<file path="config.mk">
export PLATFORM = asap7
export DESIGN_NAME = mc_controller_flat
export DESIGN_NICKNAME = d
export VERILOG_FILES = /design/src/rtl/mc_controller_pkg.sv /design/src/rtl/mc_controller_if.sv /design/src/rtl/mc_controller_alu_decoder.sv /design/src/rtl/mc_controller.sv /design/src/flat_wrapper.sv
export SDC_FILE = /design/constraint.sdc
export NUM_CORES = 1
export LEC_CHECK = 0
export ABC_AREA = 1
export BUFFER_PORTS_ARGS = -buffer_cell BUFx2_ASAP7_75t_R
export CAP_MARGIN = 20
export CORE_MARGIN = 2
export CORE_UTILIZATION = 40
export CORNER = BC
export DETAILED_ROUTE_END_ITERATION = 8
export PLACE_DENSITY_LB_ADDON = 0.2
export SETUP_SLACK_MARGIN = 40.0
export SLEW_MARGIN = 25
export SYNTH_ARGS = -nofsm -noshare
export SYNTH_HDL_FRONTEND = slang
export SYNTH_HIERARCHICAL = 1
export SYNTH_MINIMUM_KEEP_SIZE = 0
export SYNTH_SLANG_ARGS = --single-unit
</file>
<file path="constraint.sdc">
# times in ps, capacitances in fF
create_clock -name clk -period 690 [get_ports clk]
set_clock_uncertainty 20 [all_clocks]
set_input_delay 138 -clock clk [delete_from_list [all_inputs] [get_ports clk]]
set_output_delay 138 -clock clk [all_outputs]
set_load 0.5 [all_outputs]
</file>
<file path="src/rtl/mc_controller_pkg.sv">
// rtl/mc_controller_pkg.sv - opcode/func constants, ALU codes, mux encodings and FSM states
package mc_controller_pkg;

  localparam logic [5:0] OP_RTYPE = 6'b000000;
  localparam logic [5:0] OP_LW    = 6'b100011;
  localparam logic [5:0] OP_SW    = 6'b101011;
  localparam logic [5:0] OP_ADDI  = 6'b001000;
  localparam logic [5:0] OP_SLTI  = 6'b001010;
  localparam logic [5:0] OP_BEQ   = 6'b000100;
  localparam logic [5:0] OP_BNE   = 6'b000101;
  localparam logic [5:0] OP_J     = 6'b000010;
  localparam logic [5:0] OP_JAL   = 6'b000011;

  localparam logic [5:0] FN_ADD = 6'b100000;
  localparam logic [5:0] FN_SUB = 6'b100010;
  localparam logic [5:0] FN_AND = 6'b100100;
  localparam logic [5:0] FN_OR  = 6'b100101;
  localparam logic [5:0] FN_SLT = 6'b101010;
  localparam logic [5:0] FN_JR  = 6'b001000;

  localparam logic [2:0] ALU_AND = 3'b000;
  localparam logic [2:0] ALU_OR  = 3'b001;
  localparam logic [2:0] ALU_ADD = 3'b010;
  localparam logic [2:0] ALU_SUB = 3'b110;
  localparam logic [2:0] ALU_SLT = 3'b111;

  localparam logic [1:0] SRCB_B   = 2'b00;
  localparam logic [1:0] SRCB_4   = 2'b01;
  localparam logic [1:0] SRCB_IMM = 2'b10;
  localparam logic [1:0] SRCB_BR  = 2'b11;

  localparam logic [1:0] REGDST_RT = 2'b00;
  localparam logic [1:0] REGDST_RD = 2'b01;
  localparam logic [1:0] REGDST_RA = 2'b10;

  localparam logic [1:0] M2R_ALU = 2'b00;
  localparam logic [1:0] M2R_MDR = 2'b01;
  localparam logic [1:0] M2R_PC  = 2'b10;

  localparam logic [1:0] PCSRC_ALU  = 2'b00;
  localparam logic [1:0] PCSRC_OUT  = 2'b01;
  localparam logic [1:0] PCSRC_JUMP = 2'b10;
  localparam logic [1:0] PCSRC_REG  = 2'b11;

  typedef enum logic [3:0] {
    S_IF, S_ID, S_EX_R, S_WB_R, S_EX_I, S_WB_I, S_MEM_ADDR,
    S_MEM_RD, S_WB_LW, S_MEM_WR, S_BR, S_J, S_JAL, S_JR
  } state_t;

  function automatic logic is_alu_func(input logic [5:0] fn);
    return (fn == FN_ADD) || (fn == FN_SUB) || (fn == FN_AND) ||
           (fn == FN_OR)  || (fn == FN_SLT);
  endfunction

endpackage

</file>
<file path="src/rtl/mc_controller_if.sv">
// rtl/mc_controller_if.sv - controller <-> datapath bundle; master is the controller side
interface mc_controller_if #(parameter int CNT_W = 16);
  logic [5:0]       opcode;
  logic [5:0]       func;
  logic             zero;
  logic             mem_ready;
  logic             pc_en;
  logic             iord;
  logic             mem_read;
  logic             mem_write;
  logic             ir_write;
  logic [1:0]       reg_dst;
  logic [1:0]       mem_to_reg;
  logic             reg_write;
  logic             alu_src_a;
  logic [1:0]       alu_src_b;
  logic [2:0]       alu_cntrl;
  logic [1:0]       pc_src;
  logic             illegal;
  logic [CNT_W-1:0] instr_count;

  modport master (
    input  opcode, func, zero, mem_ready,
    output pc_en, iord, mem_read, mem_write, ir_write, reg_dst, mem_to_reg,
           reg_write, alu_src_a, alu_src_b, alu_cntrl, pc_src, illegal, instr_count
  );

  modport slave (
    output opcode, func, zero, mem_ready,
    input  pc_en, iord, mem_read, mem_write, ir_write, reg_dst, mem_to_reg,
           reg_write, alu_src_a, alu_src_b, alu_cntrl, pc_src, illegal, instr_count
  );
endinterface

</file>
<file path="src/rtl/mc_controller_alu_decoder.sv">
// rtl/mc_controller_alu_decoder.sv - R-type func field to ALU control code
module mc_alu_decoder
  import mc_controller_pkg::*;
(
  input  logic [5:0] i_func,
  output logic [2:0] o_alu_cntrl
);

  always_comb begin
    o_alu_cntrl = ALU_ADD;
    case (i_func)
      FN_SUB:  o_alu_cntrl = ALU_SUB;
      FN_AND:  o_alu_cntrl = ALU_AND;
      FN_OR:   o_alu_cntrl = ALU_OR;
      FN_SLT:  o_alu_cntrl = ALU_SLT;
      default: o_alu_cntrl = ALU_ADD;
    endcase
  end

endmodule

</file>
<file path="src/rtl/mc_controller.sv">
// rtl/mc_controller.sv - multi-cycle MIPS control FSM with memory wait, illegal detect, retire counter
module mc_controller
  import mc_controller_pkg::*;
#(
  parameter bit MEM_WAIT_EN = 1'b1,
  parameter int CNT_W       = 16
) (
  input  logic           clk,
  input  logic           rst,
  mc_controller_if.master bus
);

  state_t           r_state;
  state_t           w_next;
  logic [CNT_W-1:0] r_instr_count;

  logic       w_rdy, w_is_bne, w_pc_write, w_retire;
  logic       w_iord, w_mem_read, w_mem_write, w_ir_write, w_reg_write, w_alu_src_a, w_illegal;
  logic [1:0] w_reg_dst, w_mem_to_reg, w_alu_src_b, w_pc_src;
  logic [2:0] w_alu_cntrl, w_alu_r;

  assign w_rdy    = bus.mem_ready | ~MEM_WAIT_EN;
  assign w_is_bne = (bus.opcode == OP_BNE);

  mc_alu_decoder u_alu_dec (
    .i_func      (bus.func),
    .o_alu_cntrl (w_alu_r)
  );

  always_ff @(posedge clk or posedge rst) begin
    if (rst) r_state <= S_IF;
    else     r_state <= w_next;
  end

  always_comb begin
    w_next       = r_state;
    w_iord       = 1'b0;
    w_mem_read   = 1'b0;
    w_mem_write  = 1'b0;
    w_ir_write   = 1'b0;
    w_pc_write   = 1'b0;
    w_reg_write  = 1'b0;
    w_alu_src_a  = 1'b0;
    w_illegal    = 1'b0;
    w_reg_dst    = REGDST_RT;
    w_mem_to_reg = M2R_ALU;
    w_alu_src_b  = SRCB_B;
    w_pc_src     = PCSRC_ALU;
    w_alu_cntrl  = ALU_AND;
    case (r_state)
      S_IF: begin
        w_mem_read  = 1'b1;
        w_alu_src_b = SRCB_4;
        w_alu_cntrl = ALU_ADD;
        w_ir_write  = w_rdy;
        w_pc_write  = w_rdy;
        if (w_rdy) w_next = S_ID;
      end
      S_ID: begin
        w_alu_src_b = SRCB_BR;
        w_alu_cntrl = ALU_ADD;
        w_next      = S_IF;
        case (bus.opcode)
          OP_RTYPE: begin
            if (bus.func == FN_JR)           w_next = S_JR;
            else if (is_alu_func(bus.func))  w_next = S_EX_R;
            else                             w_illegal = 1'b1;
          end
          OP_LW, OP_SW:     w_next = S_MEM_ADDR;
          OP_ADDI, OP_SLTI: w_next = S_EX_I;
          OP_BEQ, OP_BNE:   w_next = S_BR;
          OP_J:             w_next = S_J;
          OP_JAL:           w_next = S_JAL;
          default:          w_illegal = 1'b1;
        endcase
      end
      S_EX_R: begin
        w_alu_src_a = 1'b1;
        w_alu_cntrl = w_alu_r;
        w_next      = S_WB_R;
      end
      S_WB_R: begin
        w_reg_dst   = REGDST_RD;
        w_reg_write = 1'b1;
        w_next      = S_IF;
      end
      S_EX_I: begin
        w_alu_src_a = 1'b1;
        w_alu_src_b = SRCB_IMM;
        w_alu_cntrl = (bus.opcode == OP_SLTI) ? ALU_SLT : ALU_ADD;
        w_next      = S_WB_I;
      end
      S_WB_I: begin
        w_reg_write = 1'b1;
        w_next      = S_IF;
      end
      S_MEM_ADDR: begin
        w_alu_src_a = 1'b1;
        w_alu_src_b = SRCB_IMM;
        w_alu_cntrl = ALU_ADD;
        w_next      = (bus.opcode == OP_SW) ? S_MEM_WR : S_MEM_RD;
      end
      S_MEM_RD: begin
        w_iord     = 1'b1;
        w_mem_read = 1'b1;
        if (w_rdy) w_next = S_WB_LW;
      end
      S_WB_LW: begin
        w_mem_to_reg = M2R_MDR;
        w_reg_write  = 1'b1;
        w_next       = S_IF;
      end
      S_MEM_WR: begin
        w_iord      = 1'b1;
        w_mem_write = 1'b1;
        if (w_rdy) w_next = S_IF;
      end
      S_BR: begin
        w_alu_src_a = 1'b1;
        w_alu_cntrl = ALU_SUB;
        w_pc_src    = PCSRC_OUT;
        w_next      = S_IF;
      end
      S_J: begin
        w_pc_src   = PCSRC_JUMP;
        w_pc_write = 1'b1;
        w_next     = S_IF;
      end
      S_JAL: begin
        w_pc_src     = PCSRC_JUMP;
        w_pc_write   = 1'b1;
        w_reg_write  = 1'b1;
        w_reg_dst    = REGDST_RA;
        w_mem_to_reg = M2R_PC;
        w_next       = S_IF;
      end
      S_JR: begin
        w_pc_src   = PCSRC_REG;
        w_pc_write = 1'b1;
        w_next     = S_IF;
      end
      default: w_next = S_IF;
    endcase
  end

  // ID->IF only happens on an illegal decode, which does not retire
  assign w_retire = (r_state != S_IF) && (r_state != S_ID) && (w_next == S_IF);

  always_ff @(posedge clk or posedge rst) begin
    if (rst)           r_instr_count <= '0;
    else if (w_retire) r_instr_count <= r_instr_count + 1'b1;
  end

  // rst gates every strobe combinationally so an aborted access stops at once
  assign bus.pc_en       = ~rst & (w_pc_write | ((r_state == S_BR) & (bus.zero ^ w_is_bne)));
  assign bus.iord        = ~rst & w_iord;
  assign bus.mem_read    = ~rst & w_mem_read;
  assign bus.mem_write   = ~rst & w_mem_write;
  assign bus.ir_write    = ~rst & w_ir_write;
  assign bus.reg_write   = ~rst & w_reg_write;
  assign bus.alu_src_a   = ~rst & w_alu_src_a;
  assign bus.illegal     = ~rst & w_illegal;
  assign bus.reg_dst     = rst ? 2'b00 : w_reg_dst;
  assign bus.mem_to_reg  = rst ? 2'b00 : w_mem_to_reg;
  assign bus.alu_src_b   = rst ? 2'b00 : w_alu_src_b;
  assign bus.pc_src      = rst ? 2'b00 : w_pc_src;
  assign bus.alu_cntrl   = rst ? 3'b000 : w_alu_cntrl;
  assign bus.instr_count = r_instr_count;

endmodule

</file>
<file path="src/flat_wrapper.sv">
// flat-port wrapper written by rule: the top's interface ports become plain ports
module mc_controller_flat import mc_controller_pkg::*;
#(
  parameter bit MEM_WAIT_EN = 1'b1,
  parameter int CNT_W       = 16
)
  (clk, rst, bus_opcode, bus_func, bus_zero, bus_mem_ready, bus_pc_en, bus_iord, bus_mem_read, bus_mem_write, bus_ir_write, bus_reg_dst, bus_mem_to_reg, bus_reg_write, bus_alu_src_a, bus_alu_src_b, bus_alu_cntrl, bus_pc_src, bus_illegal, bus_instr_count);
  mc_controller_if #(.CNT_W(CNT_W)) bus_i ();
  input  logic clk;
  input  logic rst;
  input wire logic [$bits(bus_i.opcode)-1:0] bus_opcode;
  input wire logic [$bits(bus_i.func)-1:0] bus_func;
  input wire logic [$bits(bus_i.zero)-1:0] bus_zero;
  input wire logic [$bits(bus_i.mem_ready)-1:0] bus_mem_ready;
  output wire logic [$bits(bus_i.pc_en)-1:0] bus_pc_en;
  output wire logic [$bits(bus_i.iord)-1:0] bus_iord;
  output wire logic [$bits(bus_i.mem_read)-1:0] bus_mem_read;
  output wire logic [$bits(bus_i.mem_write)-1:0] bus_mem_write;
  output wire logic [$bits(bus_i.ir_write)-1:0] bus_ir_write;
  output wire logic [$bits(bus_i.reg_dst)-1:0] bus_reg_dst;
  output wire logic [$bits(bus_i.mem_to_reg)-1:0] bus_mem_to_reg;
  output wire logic [$bits(bus_i.reg_write)-1:0] bus_reg_write;
  output wire logic [$bits(bus_i.alu_src_a)-1:0] bus_alu_src_a;
  output wire logic [$bits(bus_i.alu_src_b)-1:0] bus_alu_src_b;
  output wire logic [$bits(bus_i.alu_cntrl)-1:0] bus_alu_cntrl;
  output wire logic [$bits(bus_i.pc_src)-1:0] bus_pc_src;
  output wire logic [$bits(bus_i.illegal)-1:0] bus_illegal;
  output wire logic [$bits(bus_i.instr_count)-1:0] bus_instr_count;
  assign bus_i.opcode = bus_opcode;
  assign bus_i.func = bus_func;
  assign bus_i.zero = bus_zero;
  assign bus_i.mem_ready = bus_mem_ready;
  assign bus_pc_en = bus_i.pc_en;
  assign bus_iord = bus_i.iord;
  assign bus_mem_read = bus_i.mem_read;
  assign bus_mem_write = bus_i.mem_write;
  assign bus_ir_write = bus_i.ir_write;
  assign bus_reg_dst = bus_i.reg_dst;
  assign bus_mem_to_reg = bus_i.mem_to_reg;
  assign bus_reg_write = bus_i.reg_write;
  assign bus_alu_src_a = bus_i.alu_src_a;
  assign bus_alu_src_b = bus_i.alu_src_b;
  assign bus_alu_cntrl = bus_i.alu_cntrl;
  assign bus_pc_src = bus_i.pc_src;
  assign bus_illegal = bus_i.illegal;
  assign bus_instr_count = bus_i.instr_count;
  mc_controller #(.MEM_WAIT_EN(MEM_WAIT_EN), .CNT_W(CNT_W)) u_core (.clk(clk), .rst(rst), .bus(bus_i));
endmodule
</file>
---- Word level (Yosys, flattened, before mapping) ----
Index checks and enable logic that the tools add are counted.
operators by class
  add/sub/neg operators ................... 1
  equality and inequality tests ........... 28
  mux-type cells .......................... 31
  bitwise gates (word level) .............. 12
  reductions and logical operators ........ 22
operators by type and width
  kind                                                                   count
  6-bit equality test, second input constant                             7
  4-bit case mux with 7 select lines                                     1
  4-bit equality test, second input constant                             6
  3-bit case mux with 4 select lines                                     2
  4-bit case mux with 6 select lines                                     1
  4-bit 2-to-1 mux                                                       5
  6-bit by 4-bit equality test with 1-bit output, second input constant  3
  16-bit by 1-bit adder with 16-bit output, second input constant        1
  4-bit by 3-bit equality test with 1-bit output, second input constant  4
  2-bit OR reduction                                                     7
  6-bit by 2-bit equality test with 1-bit output, second input constant  2
  6-bit by 3-bit equality test with 1-bit output, second input constant  2
  2-bit case mux with 3 select lines                                     2
  2-bit 2-to-1 mux                                                       5
  1-bit bitwise AND                                                      9
  1-bit 2-to-1 mux                                                       9
  4-bit by 2-bit equality test with 1-bit output, second input constant  2
  4-bit zero test                                                        2
  2-bit case mux with 2 select lines                                     2
  4-bit OR reduction                                                     2
  8-bit OR reduction                                                     1
  6-bit zero test                                                        1
  3-bit 2-to-1 mux                                                       2
  3-bit OR reduction                                                     2
  other kinds (9)                                                        14
word-level totals
  flip-flop bits (word level) ............. 20
  output and inout bits ................... 35

---- Logic depth before layout (Yosys ltp) ----
Gate-level depths: netlist of run 1.
  depth after elaboration ................. 11
  mapped depth ............................ 11
  gate-level depth less buffers ........... 9

---- Cells and area by module ----
The synthesis of run 1 kept the hierarchy.
by module, submodules not included
  module          instances  cells an instance  area each (um^2)  seq. area each (um^2)
  mc_controller   1          241                29.379            7.582
  mc_alu_decoder  1          17                 1.677             0.000

---- Least setup slack after synthesis of run 1 ----
OpenSTA, ideal clock, no wires.
  path kind ............................... input-to-output
  start point ............................. input bus_opcode[0]
  end point ............................... output bus_illegal
  data arrival time ....................... 231.6 ps
  data required time ...................... 532.0 ps
  setup slack ............................. 300.4 ps
  stages .................................. 6
  path buffers ............................ 0
  cells stage by stage .................... NAND2x1 NOR3x1 NAND2x1 OA21x2 AND3x1 AND4x1
between the ends
  longest elaborated chain between the ends .. 5
  elaborated cells on any way between the ends .. 13
  classes of those cells .................. eq/ne: 8; mux: 2; bitwise: 1; reduce/logical: 2
ends and longest elaborated chain
  item                                         line                  source
  from (decl)                                  flat_wrapper.sv:11    input wire logic [$bits(bus_i.opcode)-1:0] bus_opcode;
  6-bit equality test (tied with other cells)  mc_controller.sv:63   case (bus.opcode)
  8-bit OR reduction (no line)                 --
  1-bit case mux with 2 select lines *         mc_controller.sv:63
  1-bit 2-to-1 mux *                           mc_controller.sv:50   case (r_state)
  1-bit bitwise AND *                          mc_controller.sv:162  assign bus.illegal = ~rst & w_illegal;
  to (decl)                                    flat_wrapper.sv:27    output wire logic [$bits(bus_i.illegal)-1:0] bus_illegal;
Every way passes the cells marked *; elsewhere a longest branch is shown, timed or not.

---- Final worst setup path of run 1 ----
  start point ............................. input rst
  end point ............................... output bus_illegal
between the ends
  longest elaborated chain between the ends .. 2
ends and longest elaborated chain
  item               line                  source
  from (decl)        flat_wrapper.sv:10    input logic rst;
  1-bit NOT          mc_controller.sv:162
  1-bit bitwise AND  mc_controller.sv:162
Every way passes these cells.

==> metrics, run 1 <==
status completed; fin cells 387; Placed Cells 383; min-delay src u_core/bus.instr_count[8]; Hold Crit Depth 1; ys flop type DFFASRHQNx1; RSZ-0062 raised after global routing no; vias in the first global route 2055; Std-Cell Rows 32; max incr delay on CP around 83 ps; share of the yosys chip area belonging to registers 24.4%; layout cell share with drive strength beyond 1 35.6%; pin count of the biggest net entering global routing 38; setup TNS 0 ps; Num CTS Buffers 3; CTS H-tree lvls 1; Max Slew Vio Count 0; Compound-Gate Fraction of Synth Area 14.7%; Ant. Diodes 0; #FFs+latches synth 20; I/O Buffers 50; Adder-Cell Fraction of Synth Area 0%; reg2reg path depth 9; Hold Crit Class flip-flop to flip-flop; reg2reg start u_core/r_state[1]; crit path DAT 304 ps; Final setup viols 0; first-pass GRT wire length 967 um; Max Fclk 2.16 GHz; average cell area after synthesis 0.120 sq um; DIE AREA 164 sq um; clock tree sinks 20; Lkg Pwr approximately 21 nW; initial drt markers 43; crit end category output port; Worst path most repeated cell BUFx2; worst slew pin tran 199 ps; share of synthesized cell area in and, or, nand and nor gates 44.7%; clock-pin slew on the worst setup and hold paths 25 ps; xor-xnor portion of the synthesized cell area 3.71%; hold path endpoint u_core/bus.instr_count[8]; FFs w/ async S/R, synth 100%; Mapped Cells 258; Routed WL per cell 1.48 um; vias between 2000 and 2500; Synth Warn # 34; Max-Cap Viols 0; Slew headroom between 30 and 40%; Final min period 462 ps; Finished Core Util between 40% and 50%; post-route ant nets 0; first-pass detailed-route iteration total 2; post-synthesis cell type count 35; post-CTS setup buffers 0; Via density 5.52; final hold vios 0; peak supply drop ~1500 uV; largest family of logic cells by synthesized area simple AND/OR/NAND/NOR gates; worst-path cell chain BUFx2 -> INVx1 -> AND3x1 -> AND4x1 -> BUFx2; slowest cell on the critical path INVx1; core area 75.6 sq um; post-CTS sizing 0; grt total ovfl 0; critical path class input port to output port; final period utilization 67.0%; Die Wd 12.8 um; initial core utilization 41.1%; maximum clock insertion buffer count 2; FF-to-FF End u_core/bus.instr_count[12]; Final #Nets 340; CTS Hold Bufs 0; Clock Tree Root BUFx2; Critical Path Fanout Max 37; FILL cells 487; startpoint types input port; Routability Congestion 0.549; clock latency on the worst-skew pair 35 ps; DP HPWL 498 um; wirelength, routed 572 um; area delta synth->final 18.3%; Worst EP required 532 ps; Die Y 12.8 um; GRT Total Usage 4.32%; total power 211 uW; PwrDens 5760 nW/um^2; drc violations 0; R2R Setup Slk 391 ps; synthesized area between 30 and 40 sq um; I/O Pins 51; CTS tree done
[worst max path at each step]
| stage | from | end | slack, ps | cells after the start |
|---|---|---|---|---|
| final | rst | bus_illegal | 228 | 5 |
| after global routing | rst | bus_illegal | 215 | 5 |
| after floorplan | bus_opcode[0] | bus_illegal | 300 | 6 |
| after global placement | rst | bus_illegal | 224 | 5 |
| after CTS | rst | bus_illegal | 224 | 5 |
| after detailed placement | rst | bus_illegal | 225 | 5 |
[Yosys cell counts (2+ instances only)]
library cell,n,area share [%]
NAND2x2,14,6.6
INVx1,42,5.9
AND4x1,6,2.0
NAND3x1,6,3.1
BUFx2,3,0.70
BUFx6f,4,1.9
XOR2x1,2,1.1
XOR2x2,4,2.1
INVx3,2,0.47
NOR2x1,39,11
NOR2x2,5,2.3
NAND3x2,2,1.9
OAI21x1,6,2.3
AND3x1,8,2.3
INVx2,7,1.3
DFFASRHQNx1,20,24
NOR3x1,8,4.1
AND2x2,9,2.5
AO21x1,10,2.8
OA21x2,10,3.3
NAND2x1,24,6.8
AOI21x1,13,4.9
INVx5,2,0.66
[power by group]
part	total (mW)	internal [mW]	switching, mW
Clock	0.0263	0.0124	0.0139
Combinational	0.110	0.0491	0.0608
Sequential	0.0752	0.0553	0.0200
Total	0.211	0.117	0.0947
[layout by cell type (no fill, tap or decap), drive strengths merged, types with 8 or more instances in the layout]
master	Yosys	layout
OA21	10	10
AO21	10	10
AOI21	13	13
TIEHI	1	20
NOR2	44	44
BUF	8	54
INV	54	54
DFFASRHQN	20	20
NAND2	38	38
AND2	9	9
AND3	9	9
NAND3	8	8
NOR3	9	9
[area by class of cell]
type	instances	area, sq um	share of cell area [%]
clock buffer	4	0.394	1.07
inverter	54	2.74	7.46
multi-input combinational	175	19.6	53.4
sequential	20	7.58	20.6
tap	64	1.87	5.08
tie	20	0.875	2.38
timing repair buffer	50	3.65	9.92
[cell families after synthesis]
logic type,Yosys count
xor gates and xnor gates,7
buffers and inverters,62
other,1
and+or+nand+nor,126
DFF,20
AOI/OAI and AO/OA,42
[registers in the layout (all words and copies together), names as in the netlist]
register,count
u_core/r_state,4
u_core/bus.instr_count,16
[critical path, delay by kind of cell]
kind	cells	cell delay [ps]
buffers and inverters	3	109
AND/OR/NAND/NOR	2	54
[stage by stage]
step	worst slack, ps	hold WS (ps)	area (sq um)
4_1_cts	224	20.5	36.7
3_5_place_dp	225	19.5	36.3
6_report	228	20.4	36.7
2_1_floorplan	300	18.0	31.9
5_1_grt	215	22.4	36.7
3_3_place_gp	224	19.9	36.3
[metal layers]
layer	share of wire, %	wire length (um)	track usage (%)
M2	40	230	9.81
M3	49	283	8.85
M4	6.5	37	0.918
M5	3.7	21	1.21
M6	0	0	0
M7	0	0	0
Note: power is estimated with default switching activity, not from simulation.
==> inputs of run 2 (changes only) <==
==> constraint.sdc (replaced) <==
# times in ps, capacitances in fF
create_clock -name clk -period 394 [get_ports clk]
set_clock_uncertainty 20 [all_clocks]
set_input_delay 78.8 -clock clk [delete_from_list [all_inputs] [get_ports clk]]
set_output_delay 78.8 -clock clk [all_outputs]
set_load 0.5 [all_outputs]
==> run 2 against run 1 <==
Power grew 71%. Flip-flop and latch count is the same. Clock-buffer cell count shrank 1. Final area is essentially flat. Largest cell class unchanged.
==> metrics, run 2 (synthesis results as in run 1) <==
wirelength, routed 569 um (-0.52%); Routed WL per cell 1.47 um (-0.78%); area delta synth->final 18.2% (about the same); Routability Congestion 0.549 (about the same); I/O Buffers 50 (unchanged); crit end category output port; I/O Pins 51 (unchanged); most frequent cells in the layout 53 x BUFx2, 42 x INVx1, 39 x NOR2x1; Max-Cap Viols 0 (unchanged); grt total ovfl 0 (unchanged); Std-Cell Rows 32 (unchanged); Max Fclk 3.00 GHz; critical path class flip-flop to output port; FF-to-FF End u_core/bus.instr_count[12]; setup TNS 0 ps (unchanged); DP HPWL 501 um (+0.70%); busiest grt layer M2; min-delay src u_core/bus.instr_count[13]; Post-Place Setup Slack 84.1 ps (-140 ps); GRT Total Usage 4.37% (+0.050 points); Via density 5.40 (-2.1%); Num CTS Buffers 3 (unchanged); Final min period 333 ps; post-CTS setup buffers 0 (unchanged); post-CTS sizing 0 (unchanged); hold path endpoint u_core/bus.instr_count[13]; RSZ-0062 raised after global routing no; max incr delay on CP 85 ps (+2 ps); Max Slew Vio Count 0 (unchanged); Final setup viols 0 (unchanged); vias in the first global route 2060 (+0.24%); vias 2096 (-1.9%); maximum clock insertion buffer count 2 (unchanged); crit path DAT 234 ps (-70 ps); Worst path most repeated cell AO21x1; Worst EP required 295 ps (-237 ps); PnR worst setup slack 60.9 ps (-167 ps); startpoint types flip-flop; M3 usage 8.74% (-0.11 points); Slew headroom 65.6% (+28 points); DIE AREA 164 sq um (unchanged); Final #Nets 341 (+0.29%); peak supply drop 2210 uV (+49%); final hold vios 0 (unchanged); clock-pin slew on the worst setup and hold paths 29 ps (+4 ps); clock tree sinks 20 (unchanged); first-pass detailed-route iteration total 2 (unchanged); Largest register FFs 16 (unchanged); core area 75.6 sq um (unchanged); CTS H-tree lvls 1 (unchanged); post-route ant nets 0 (unchanged); total power 362 uW (+71%); pin count of the biggest net entering global routing 25 (-34%); first-pass GRT wire length 966 um (-0.10%); reg2reg start u_core/r_state[1]; layout cell share with drive strength beyond 1 35.8% (+0.20 points); CTS tree done; initial core utilization 41.1% (unchanged); Hold Crit Depth 1 (unchanged); initial drt markers 51 (+19%); Clock Tree Root BUFx2; Lkg Pwr 21.2 nW (-0.18%); reg2reg path depth 9 (unchanged); Die Y 12.8 um (unchanged); slowest cell on the critical path DFFASRHQNx1; M4 Usage GRT 1.01% (+0.097 points); R2R Setup Slk 100 ps (-291 ps); final period utilization 84.5%; CTS Hold Bufs 0 (unchanged); PwrDens 9870 nW/um^2 (+71%); Ant. Diodes 0 (unchanged); Hold Crit Class flip-flop to flip-flop; clock latency on the worst-skew pair 36 ps (about the same); status completed; M2 Usage GRT 9.79% (-0.024 points); Critical Path Fanout Max 9 (-76%); drc violations 0 (unchanged); commonest non-fill, non-tap cell in the layout BUFx2; worst slew pin tran 110 ps (-89.0 ps); Die Wd 12.8 um (unchanged); worst-path cell chain INVx8 -> NAND2x2 -> NOR2x1 -> AO21x1 -> AO21x1 -> AO21x1 -> AND2x2 -> BUFx2
-- run 2: changes by cell type in the layout (fill, tap and decap cells not counted), sizes merged --
cell / change
INV: +1
-- run 2: worst max-delay path, delay by kind of cell (launching register included) --
family | cells | cell delay [ps]
flops | 1 | 85
compound gates | 3 | 50
simple gates | 3 | 37
buf+inv | 2 | 25
-- run 2: metrics by stage --
| step | util (%) | instance area, sq um | std cells | hold WS (ps) |
|---|---|---|---|---|
| 2_1_floorplan | - | 31.9 | 277 | 18.0 |
| 3_5_place_dp | 48.2 | 36.4 | 384 | 19.4 |
| 4_1_cts | 48.6 | 36.7 | 388 | 20.3 |
| 3_3_place_gp | 48.2 | 36.4 | 384 | 19.1 |
| 5_1_grt | 48.6 | 36.7 | 388 | 21.8 |
| 6_report | 48.6 | 36.7 | 388 | 20.0 |
-- run 2: metal layers --
metal  up-vias  wire length (um)  share of wire, %
M4          32                29               5.1
M6           0                 0                 0
M5           0                31               5.4
M7           -                 0                 0
M3          63               271                48
M2        1096               237                42
M1         905                 -                 -
-- run 2: worst max-delay path by stage --
stage | startpoint | end | slack (ps)
after CTS | u_core/r_state[1] | bus_pc_en | 61
final | u_core/r_state[1] | bus_pc_en | 61
after floorplan | bus_opcode[0] | bus_illegal | 123
after global routing | u_core/r_state[3] | bus_pc_en | 53
after global placement | bus_opcode[0] | bus_illegal | 85
after detailed placement | bus_opcode[0] | bus_illegal | 84
-- run 2: area by class of cell --
type	instances	area (sq um)
fillers	441	38.9
multi-input cells	175	19.6
flip-flops and latches	20	7.58
repair buffers	51	3.73
inverters	54	2.74
well taps	64	1.87
tie cells	20	0.875
clock buffers	3	0.219
clock inverters	1	0.0729
-- run 2: power by group --
part	internal [mW]	leakage (nW)	total, mW	switching, mW
Clock	0.0118	0.179	0.0380	0.0262
Combinational	0.0860	18.7	0.193	0.107
Sequential	0.0966	2.33	0.132	0.0350
